**config.mk**
```make
export PLATFORM = ihp-sg13g2
export DESIGN_NAME = leb128_unpack_u32
export DESIGN_NICKNAME = d
export VERILOG_FILES = /design/src/rtl/leb128_pkg.sv /design/src/rtl/leb128_reach_mask.sv /design/src/rtl/leb128_unpack_u32.sv
export SDC_FILE = /design/constraint.sdc
export NUM_CORES = 1
export LEC_CHECK = 0
export BUFFER_PORTS_ARGS = -buffer_cell sg13g2_buf_1
export CAP_MARGIN = 40
export CORE_AREA = 20 20 103 106
export CTS_BUF_LIST = sg13g2_buf_16
export DETAILED_ROUTE_END_ITERATION = 10
export DIE_AREA = 0 0 123 126
export GPL_ROUTABILITY_DRIVEN = 0
export GPL_TIMING_DRIVEN = 0
export PLACE_DENSITY = 0.7
export SLEW_MARGIN = 15
export SYNTH_ARGS = -nofsm -noshare
export SYNTH_HDL_FRONTEND = slang
export SYNTH_SLANG_ARGS = --single-unit
```
**constraint.sdc**
```tcl
create_clock -name clk -period 1.44 [get_ports clk]
set_input_delay 0.216 -clock clk [delete_from_list [all_inputs] [get_ports clk]]
set_output_delay 0.216 -clock clk [all_outputs]
set_load 0.01 [all_outputs]
```
**src/rtl/leb128_pkg.sv**
```systemverilog
// Shared constants and types for the LEB128 decoders.
// Latency: none (definitions only).
// Backpressure: not applicable.
package leb128_pkg;

    localparam int LEB128_MAX_BYTES_U32 = 5;
    localparam int LEB128_PAYLOAD_BITS  = 7;
    localparam int LEB128_CONT_BIT      = 7;

    typedef logic [31:0] u32_t;

    typedef struct packed {
        u32_t       value;
        logic [2:0] len;
        logic       err;
    } leb128_u32_res_t;

endpackage

```
**src/rtl/leb128_reach_mask.sv**
```systemverilog
// Maps continuation bits of bytes 0..3 to a reached-byte mask and encoded length.
// Latency: combinational.
// Backpressure: none.
module leb128_reach_mask (
    input  logic [3:0] cont,
    output logic [4:0] reach,
    output logic [2:0] len
);

    // Byte k is reached when every earlier byte carries a continuation bit.
    assign reach = {&cont[3:0], &cont[2:0], &cont[1:0], cont[0], 1'b1};

    // Scan downward so the lowest terminating byte wins.
    always_comb begin
        len = 3'd5;
        for (int k = 3; k >= 0; k--) begin
            if (!cont[k]) len = 3'(k + 1);
        end
    end

endmodule

```
**src/rtl/leb128_unpack_u32.sv**
```systemverilog
// Decodes a 5-byte-aligned unsigned LEB128 candidate into u32 value, length and error.
// Latency: 1 cycle, out_valid is in_valid delayed by one clock.
// Backpressure: none; accepts a new candidate every cycle.
module leb128_unpack_u32
    import leb128_pkg::*;
(
    input  logic        clk,
    input  logic        rst,
    input  logic        in_valid,
    input  logic [7:0]  i0,
    input  logic [7:0]  i1,
    input  logic [7:0]  i2,
    input  logic [7:0]  i3,
    input  logic [7:0]  i4,
    output logic [31:0] o,
    output logic [2:0]  len,
    output logic        err,
    output logic        out_valid
);

    logic [7:0]      bytes_dat [LEB128_MAX_BYTES_U32];
    logic [4:0]      reach;
    logic [2:0]      len_c;
    leb128_u32_res_t res_c;
    leb128_u32_res_t res_q;
    logic            vld_q;

    assign bytes_dat[0] = i0;
    assign bytes_dat[1] = i1;
    assign bytes_dat[2] = i2;
    assign bytes_dat[3] = i3;
    assign bytes_dat[4] = i4;

    leb128_reach_mask u_reach_mask (
        .cont  ({i3[LEB128_CONT_BIT], i2[LEB128_CONT_BIT],
                 i1[LEB128_CONT_BIT], i0[LEB128_CONT_BIT]}),
        .reach (reach),
        .len   (len_c)
    );

    always_comb begin
        res_c = '0;
        for (int k = 0; k < LEB128_MAX_BYTES_U32 - 1; k++) begin
            res_c.value[k*LEB128_PAYLOAD_BITS +: LEB128_PAYLOAD_BITS] =
                reach[k] ? bytes_dat[k][LEB128_PAYLOAD_BITS-1:0] : '0;
        end
        // Only the low nibble of the fifth byte fits in 32 bits.
        res_c.value[31:28] = reach[4] ? i4[3:0] : 4'd0;
        res_c.len          = len_c;
        res_c.err          = reach[4] & (i4[LEB128_CONT_BIT] | (|i4[6:4]));
    end

    always_ff @(posedge clk or posedge rst) begin
        if (rst) begin
            res_q <= '0;
            vld_q <= 1'b0;
        end else begin
            vld_q <= in_valid;
            if (in_valid) res_q <= res_c;
        end
    end

    assign o         = res_q.value;
    assign len       = res_q.len;
    assign err       = res_q.err;
    assign out_valid = vld_q;

endmodule

```
==> impl_metrics.csv, run 1 <==
group,metric,value,unit
power_and_ir_drop,power_per_cell_area,774.5,nW/µm²
run,drv_cap,0,
timing,fanout_violations,0,
clock_tree,cts.sinks,37,
routing,vias,1213,
power_and_ir_drop,peakVddDrop,3.699,mV
timing,finalMaxSlewViolations,0,
power_and_ir_drop,swShare,15.54,%
synthesis,ys_warn_count,1,
synthesis,yosysTopAreaCell,"dfrbpq_1",
timing,max_freq,892.2,MHz
floorplanning,fp.dieH,126,µm
finish,layout-drive-gt1-share,7.018,%
power_and_ir_drop,p_sw,0.4495,mW
clock_tree,clkTransAtPathRegs,20,ps
global_route,grt_usage,5.914,%
routing,wl,6327,µm
timing,relSlewSlack,90.58,%
timing,finalCritPeriodShare,77.83,%
worst_setup_path,crit_fanout,8,
finish,postLayoutCoreUtil,54.41,%
worst_setup_path,reg2regPathDepth,2,
clock_tree,htree_levels,3,
timing,period_minus_slack,1121,ps
worst_setup_path,crit_top_cell,"buf_1",
worst_setup_path,r2r_slack,970,ps
global_route,grt_pass1_wl,9676,µm
placed_design,io_buffers,79,
worst_setup_path,cp-startpoint,"in_valid",
synthesis,ys_seq_elements,37,
global_route,grt_pass1_vias,1315,
power_and_ir_drop,sequentialPowerShare,51.0,%
clock_tree,hold_buffers,0,
worst_setup_path,path_class,"input port to flip-flop",
timing,hold_violations,0,
synthesis,synthFlopType,"dfrbpq_1",
power_and_ir_drop,p_int,2.444,mW
floorplanning,io-pin-count,80,
finish,syn2layout_area_growth,40.16,%
synthesis,synth_top_area_share,68.02,%
synthesis,syn-num-nets,170,
timing,setup_viol,0,
routing,drt_pass1_iterations,4,
synthesis,synth_seq_area_share,68.02,%
clock_tree,numCtsBuffers,9,
floorplanning,start_util,38.82,%
floorplanning,fp.coreArea,6866,µm²
global_route,grt.overflow.total,0,
global_route,grt_max_degree,9,
floorplanning,die_x,123,µm
synthesis,synthCells,127,
clock_tree,cts.repair.resized,0,
floorplanning,n_tap_cell,0,
worst_setup_path,crit_chain,"buf_1 > buf_4 > buf_1 > inv_2 > buf_2 > buf_1 > a22oi_1 > inv_1",
clock_tree,root_buffer,"buf_16",
timing,worst_pin_slew,236.3,ps
clock_tree,cts_setup_buffers,0,
power_and_ir_drop,p_comb_share,5.7,%
synthesis,syn_avg_cell_area,20.99,µm²
worst_setup_path,r2r_end,"o[28]",
finish,final_nets,270,
worst_setup_path,critPathMaxStageDelay,190,ps
worst_setup_path,rr_startpoint,"o[28]",
worst_setup_path,arrival,1160,ps
finish,antenna_cells,0,
worst_setup_path,endpoint_kind,"flip-flop",
worst_setup_path,critPathCapture,"o[10]",
global_route,grt_antenna_before_repair,0,
timing,fin_setup_tns,0,ps
worst_setup_path,cp_data_required_time,1480,ps
routing,via_per_inst,5.320,
worst_hold_path,min_path_type,"input port to flip-flop",
finish,final_area,3736,µm²
routing,ant_nets,0,
floorplanning,die-area,15500,µm²
power_and_ir_drop,p_clk_share,43.3,%
timing,rsz0062_at_grt,"false",
synthesis,synth_common_cells,"dfrbpq_1 (37), inv_1 (25), a22oi_1 (15)",
placed_design,hpwl,5156,µm
routing,drt_iter0_markers,50,
routing,drc,0,
timing,setup_slack,319.2,ps
routing,wire_per_inst,27.75,µm
synthesis,yosysMostFrequentCell,"dfrbpq_1",
synthesis,synth_area_leaders,"dfrbpq_1 (68%), a22oi_1 (6.1%), inv_1 (5.1%)",
synthesis,yosysUniqueCellTypes,18,
placed_design,placed_cell_area,3311,µm²
clock_tree,clock_latency,160,ps
worst_setup_path,crit_slowest_cell,"buf_1",
placed_design,place_ws,123.0,ps
power_and_ir_drop,cellLeakagePower,221.1,nW
clock_tree,clock_path_buffers,2,
clock_tree,cts_tree,"done",
synthesis,netlist_area,2665,µm²
worst_setup_path,cp-start-kind,"input port",
finish,nFillCells,374,
floorplanning,rows,22,
outcome,status,"complete, no violations",
timing,final.setup_skew,0,ps
==> stage by stage <==
step	power (mW)	cells	hold slack, ps
floorplan	1.562	127	248.2
global placement	1.643	206	276.9
detailed placement	1.654	216	279.7
CTS	2.913	228	184.9
global route	2.977	228	188.8
finish	2.893	228	191.6
==> cell usage in the layout (no fill, tap or decap), drive strengths merged, types with 4 or more instances in the layout <==
cell and count:
nand3 8, buf 105, a21o 5, nor2b 4, dfrbpq 37, a22oi 15
inv 29, mux2 7, o21ai 10
==> power by group through the flow <==
stage	clock, mW	sequential (mW)	combinational, mW
after global placement	0	1.49	0.157
after global routing	1.31	1.48	0.184
after detailed placement	0	1.49	0.167
final	1.25	1.48	0.164
after CTS	1.27	1.48	0.168
after floorplan	0	1.50	0.0634
==> cells by family after synthesis <==
group                  share of synthesized area, %
DFF                                           68.02
buffers and inverters                         8.375
AOI/OAI and AO/OA                             11.89
muxes                                         4.766
and+or+nand+nor                               6.945
==> worst max-delay path, delay by kind of cell <==
kind | cells | cell delay (ps)
AOI/OAI and AO/OA | 1 | 100
buffers and inverters | 7 | 850
==> area by class of cell <==
class                      count  area (µm²)  share of cell area [%]
timing repair buffer          89       645.9                   17.29
inverter                      26       143.3                   3.837
multi-input combinational     57       629.6                   16.85
sequential                    37        1813                   48.52
clock buffer                   9       408.2                   10.93
buffer                         7       79.83                   2.137
clock inverter                 3       16.33                  0.4371
==> state kept, by name, summed over array words and instances (netlist names) <==
| name | flops |
|---|---|
| err | 1 |
| out_valid | 1 |
| len | 3 |
| o | 32 |
==> routing by layer <==
metal / routed length, µm / GRT usage (%)
Metal2: 3460 / 15.50
Metal3: 2850 / 9.058
Metal4: 16 / 0
Metal5: 0 / 0
==> how the worst min path moves through the flow <==
stage | startpoint | endpoint | slack [ps] | cells after the start
3_5_place_dp | err | err | 280 | 2
5_1_grt | in_valid | out_valid | 190 | 1
4_1_cts | in_valid | out_valid | 180 | 1
6_report | in_valid | out_valid | 190 | 1
2_1_floorplan | in_valid | out_valid | 250 | 0
3_3_place_gp | err | err | 280 | 2
No activity file was read; power rests on OpenSTA's default activity.
==> inputs of run 2 (changes only) <==
- PLACE_DENSITY: 0.7 -> 0.73
- clock period: 1.44 -> 0.91 ns (I/O delays scaled with it)
==> run 2 against run 1 <==
- register-to-register slack worse by 540 ps
- final area increased by 0.73%
- sequential power grew 58%
- clock-buffer cell count is the same
- critical endpoint is now o[1]
- combinational power increased by 62%
==> impl_metrics.csv, run 2 (synthesis gave the netlist of run 1 again) <==
group,metric,value,unit
timing,relSlewSlack,91.19,%
timing,hold_violations,0,
global_route,grt_max_degree,9,
outcome,status,"complete, no violations",
worst_setup_path,path_class,"input port to flip-flop",
routing,metal3_length,2884,µm
floorplanning,io-pin-count,80,
global_route,grt_antenna_before_repair,0,
floorplanning,die_x,123,µm
finish,antenna_cells,0,
finish,final_common_cell,"buf_1",
power_and_ir_drop,p_total,4.580,mW
floorplanning,fp.coreArea,6866,µm²
floorplanning,start_util,38.82,%
clock_tree,cts.sinks,37,
clock_tree,numCtsBuffers,9,
finish,multi_input_area,629.6,µm²
routing,wire_per_inst,27.06,µm
routing,ant_nets,0,
finish,seqCellArea,1813,µm²
power_and_ir_drop,cellLeakagePower,221.5,nW
worst_setup_path,arrival,880,ps
finish,nFillCells,366,
timing,period_minus_slack,841.0,ps
power_and_ir_drop,power_per_cell_area,1217,nW/µm²
worst_setup_path,cp_data_required_time,950,ps
routing,wl,6197,µm
timing,fanout_violations,0,
routing,vias,1224,
clock_tree,clock_path_buffers,2,
worst_setup_path,cp-start-kind,"input port",
timing,setup_slack,68.96,ps
floorplanning,die-area,15500,µm²
timing,finalCritPeriodShare,92.42,%
timing,hold_slack,104.2,ps
worst_setup_path,endpoint_kind,"flip-flop",
finish,largest_reg_flops,32,
worst_setup_path,crit_fanout,8,
floorplanning,fp.dieH,126,µm
timing,finalMaxSlewViolations,0,
timing,worst_pin_slew,221.0,ps
clock_tree,root_buffer,"buf_16",
clock_tree,htree_levels,3,
routing,drc,0,
finish,final_cell_mix,"buf_1 (87), dfrbpq_1 (37), inv_1 (27)",
routing,routedLengthmetal2,3259,µm
global_route,grt_pass1_wl,9252,µm
global_route,grt.overflow.total,0,
finish,syn2layout_area_growth,41.18,%
timing,setup_viol,0,
run,drv_cap,0,
clock_tree,clock_latency,160,ps
finish,layout-drive-gt1-share,9.607,%
timing,rsz0062_at_grt,"false",
placed_design,place_ws,-335.3,ps
routing,drt_iter0_markers,55,
clock_tree,hold_buffers,0,
power_and_ir_drop,peakVddDrop,9.795,mV
global_route,grt_usage,5.691,%
routing,wl_metal4,53,µm
clock_tree,cts_tree,"done",
timing,max_freq,1189,MHz
routing,via_per_inst,5.345,
finish,final_nets,271,
routing,drt_pass1_iterations,4,
worst_hold_path,min_path_type,"input port to flip-flop",
clock_tree,clkTransAtPathRegs,20,ps
timing,final.setup_skew,0,ps
floorplanning,rows,22,
global_route,grt_pass1_vias,1312,
placed_design,hpwl,4984,µm
placed_design,io_buffers,79,
floorplanning,n_tap_cell,0,
## run 2: cell count changes in the layout (fill, tap and decap cells not counted)
cell   change
inv_1      -1
inv_4      +1
buf_1      -4
buf_4      +1
buf_2      +4
## run 2: critical path, cell delays in order
cell and delay (ps):
buf_1 80, buf_4 110, buf_4 120, buf_2 100, buf_2 140, mux2_1 190
## run 2: what timing repair did
item | in CTS | in global routing
setup buffers | 0 | 0
endpoints found under the setup margin | 26 | 8
resized for setup | 5 | 2
## run 2: cell type report
type / instances / share of cell area (%)
timing repair buffer: 90 / 17.74
sequential: 37 / 48.17
inverter: 26 / 3.954
clock buffer: 9 / 10.85
buffer: 7 / 2.122
clock inverter: 3 / 0.4339
multi-input combinational: 57 / 16.73
## run 2: report_power, final
| group | total, mW | internal, mW | switching [mW] |
|---|---|---|---|
| sequential | 2.34 | 2.31 | 0.0281 |
| clock | 1.98 | 1.44 | 0.533 |
| combinational | 0.265 | 0.118 | 0.147 |
## run 2: metrics by stage
| step | std cells | area [µm²] | setup TNS, ps | utilization, % |
|---|---|---|---|---|
| 5_1_grt | 229 | 3763 | 0 | 54.81 |
| 2_1_floorplan | 127 | 2667 | 0 | - |
| 3_3_place_gp | 206 | 3241 | 0 | 47.20 |
| 3_5_place_dp | 217 | 3320 | -7070 | 48.36 |
| 6_report | 229 | 3763 | 0 | 54.81 |
| 4_1_cts | 229 | 3759 | 0 | 54.76 |
## run 2: worst paths after layout
path	startpoint	cells after the start	slack [ps]	endpoint
max	in_valid	6	70	o[1]
min	in_valid	1	100	out_valid
max reg2reg	o[30]	2	430	o[30]
min reg2reg	o[15]	2	290	o[15]
max in group asynchronous	rst	5	100	o[19]
min in group asynchronous	rst	3	340	o[5]
## run 2: routing by layer
metal,share of wire [%],global-route usage (%)
Metal4,0.86,0
Metal3,47,9.216
Metal5,0,0
Metal2,53,14.23
==> inputs of run 3 (changes only) <==
- REMOVE_ABC_BUFFERS: unset -> 1
==> run 3 against run 2 <==
- sequential power about the same
- register-to-register slack is essentially flat
- via count decreased by 2.3%
- clock-buffer cell count unchanged
- critical path type unchanged
- largest power group unchanged
==> impl_metrics.csv, run 3 (synthesis gave the netlist of run 1 again) <==
group,metric,value,unit
worst_setup_path,path_class,"input port to flip-flop",
outcome,status,"complete, no violations",
timing,max_freq,1135,MHz
timing,relSlewSlack,90.90,%
floorplanning,fp.dieH,126,µm
timing,setup_slack,29.02,ps
clock_tree,numCtsBuffers,9,
worst_hold_path,hold_depth,3,
timing,hold_slack,152.0,ps
placed_design,hpwl,4987,µm
placed_design,place_ws,-454.3,ps
clock_tree,hold_buffers,0,
power_and_ir_drop,p_comb_share,5.7,%
power_and_ir_drop,sequentialPowerShare,51.1,%
power_and_ir_drop,p_sw,0.7044,mW
power_and_ir_drop,p_int,3.871,mW
finish,syn2layout_area_growth,41.32,%
worst_hold_path,holdPathEnd,"o[23]",
run,drv_cap,0,
routing,vias,1196,
clock_tree,clock_path_buffers,2,
clock_tree,cts_tree,"done",
floorplanning,rows,22,
worst_setup_path,cp-start-kind,"input port",
worst_setup_path,arrival,920,ps
global_route,grt.overflow.total,0,
finish,final_common_cell,"buf_1",
global_route,grt_pass1_wl,9331,µm
timing,final.setup_skew,0,ps
timing,worst_pin_slew,228.1,ps
routing,wl,6165,µm
power_and_ir_drop,peakVddDrop,12.12,mV
routing,drt_iter0_markers,67,
global_route,grt_pass1_vias,1324,
floorplanning,n_tap_cell,0,
timing,fin_setup_tns,0,ps
power_and_ir_drop,power_per_cell_area,1215,nW/µm²
finish,layout-drive-gt1-share,7.456,%
global_route,grt_antenna_before_repair,0,
clock_tree,clock_latency,160,ps
finish,final_cell_mix,"buf_1 (90), dfrbpq_1 (37), inv_1 (28)",
power_and_ir_drop,cellLeakagePower,220.6,nW
timing,finalCritPeriodShare,96.81,%
placed_design,io_buffers,79,
timing,hold_violations,0,
power_and_ir_drop,p_total,4.576,mW
routing,ant_nets,0,
clock_tree,clkTransAtPathRegs,20,ps
floorplanning,die_x,123,µm
global_route,grt_usage,5.619,%
worst_setup_path,endpoint_kind,"flip-flop",
worst_setup_path,rr_startpoint,"o[31]",
timing,period_minus_slack,881.0,ps
finish,final_nets,270,
routing,drc,0,
power_and_ir_drop,swShare,15.39,%
worst_setup_path,cp_data_required_time,950,ps
floorplanning,die-area,15500,µm²
power_and_ir_drop,p_clk_share,43.2,%
timing,fanout_violations,0,
global_route,grt_max_degree,9,
clock_tree,cts.sinks,37,
worst_setup_path,r2r_end,"o[31]",
finish,antenna_cells,0,
routing,wire_per_inst,27.04,µm
timing,finalMaxSlewViolations,0,
finish,largest_reg_flops,32,
floorplanning,io-pin-count,80,
finish,nFillCells,369,
floorplanning,start_util,38.82,%
timing,setup_viol,0,
worst_setup_path,r2r_slack,440,ps
routing,drt_pass1_iterations,3,
floorplanning,fp.coreArea,6866,µm²
clock_tree,root_buffer,"buf_16",
worst_hold_path,min_path_type,"input port to flip-flop",
worst_hold_path,min_from,"i3[2]",
worst_setup_path,reg2regPathDepth,2,
worst_setup_path,crit_fanout,8,
routing,via_per_inst,5.246,
clock_tree,htree_levels,3,
run 3: cell types whose count changed in the layout (fill, tap and decap cells not counted):
cell   change
inv_1      +1
buf_2      -5
buf_4      -1
buf_8      +2
buf_1      +3
inv_4      -1
run 3: final cells by class:
class,instances,area (µm²),area share [%]
Clock inverter,3,16.33,0.4335
Clock buffer,9,408.2,10.84
Timing Repair Buffer,96,756.6,20.09
Inverter,26,143.3,3.805
Multi-Input combinational cell,57,629.6,16.71
Sequential cell,37,1813,48.12
run 3: layer usage:
metal	wire, µm	GRT usage [%]
Metal4	46	0
Metal3	2847	9.081
Metal2	3272	14.07
Metal5	0	0
run 3: worst max-delay path by stage:
stage,start,slack [ps],to,cells after the start
global route,in_valid,-1,o[31],7
CTS,in_valid,5,o[31],7
floorplan,rst,-80,err,1
detailed placement,in_valid,-450,o[31],7
finish,in_valid,30,o[31],7
global placement,in_valid,-540,o[31],4
run 3: critical path, cell delays in order:
cell    delay [ps]
buf_1           90
buf_8           90
buf_4          100
and4_1         180
buf_8          100
and2_2         110
a21o_1         110
run 3: metrics by stage:
step	instance area (µm²)	cells	utilization [%]
after floorplan	2586	120	-
after global placement	3159	199	46.01
after detailed placement	3260	213	47.49
after CTS	3732	226	54.36
after global routing	3767	228	54.86
final	3767	228	54.86
run 3: what timing repair did:
action,4_1_cts,5_1_grt
gates resized for setup,8,2
setup endpoints to repair,12,13
setup buffers,1,2
run 3: power groups by stage:
stage                     registers (mW)  logic (mW)  clock network [mW]
after global routing                2.35       0.293                2.06
after detailed placement            2.35       0.255                   0
final                               2.34       0.263                1.98
after CTS                           2.34       0.265                2.01
after global placement              2.35       0.237                   0
after floorplan                     2.37      0.0824                   0
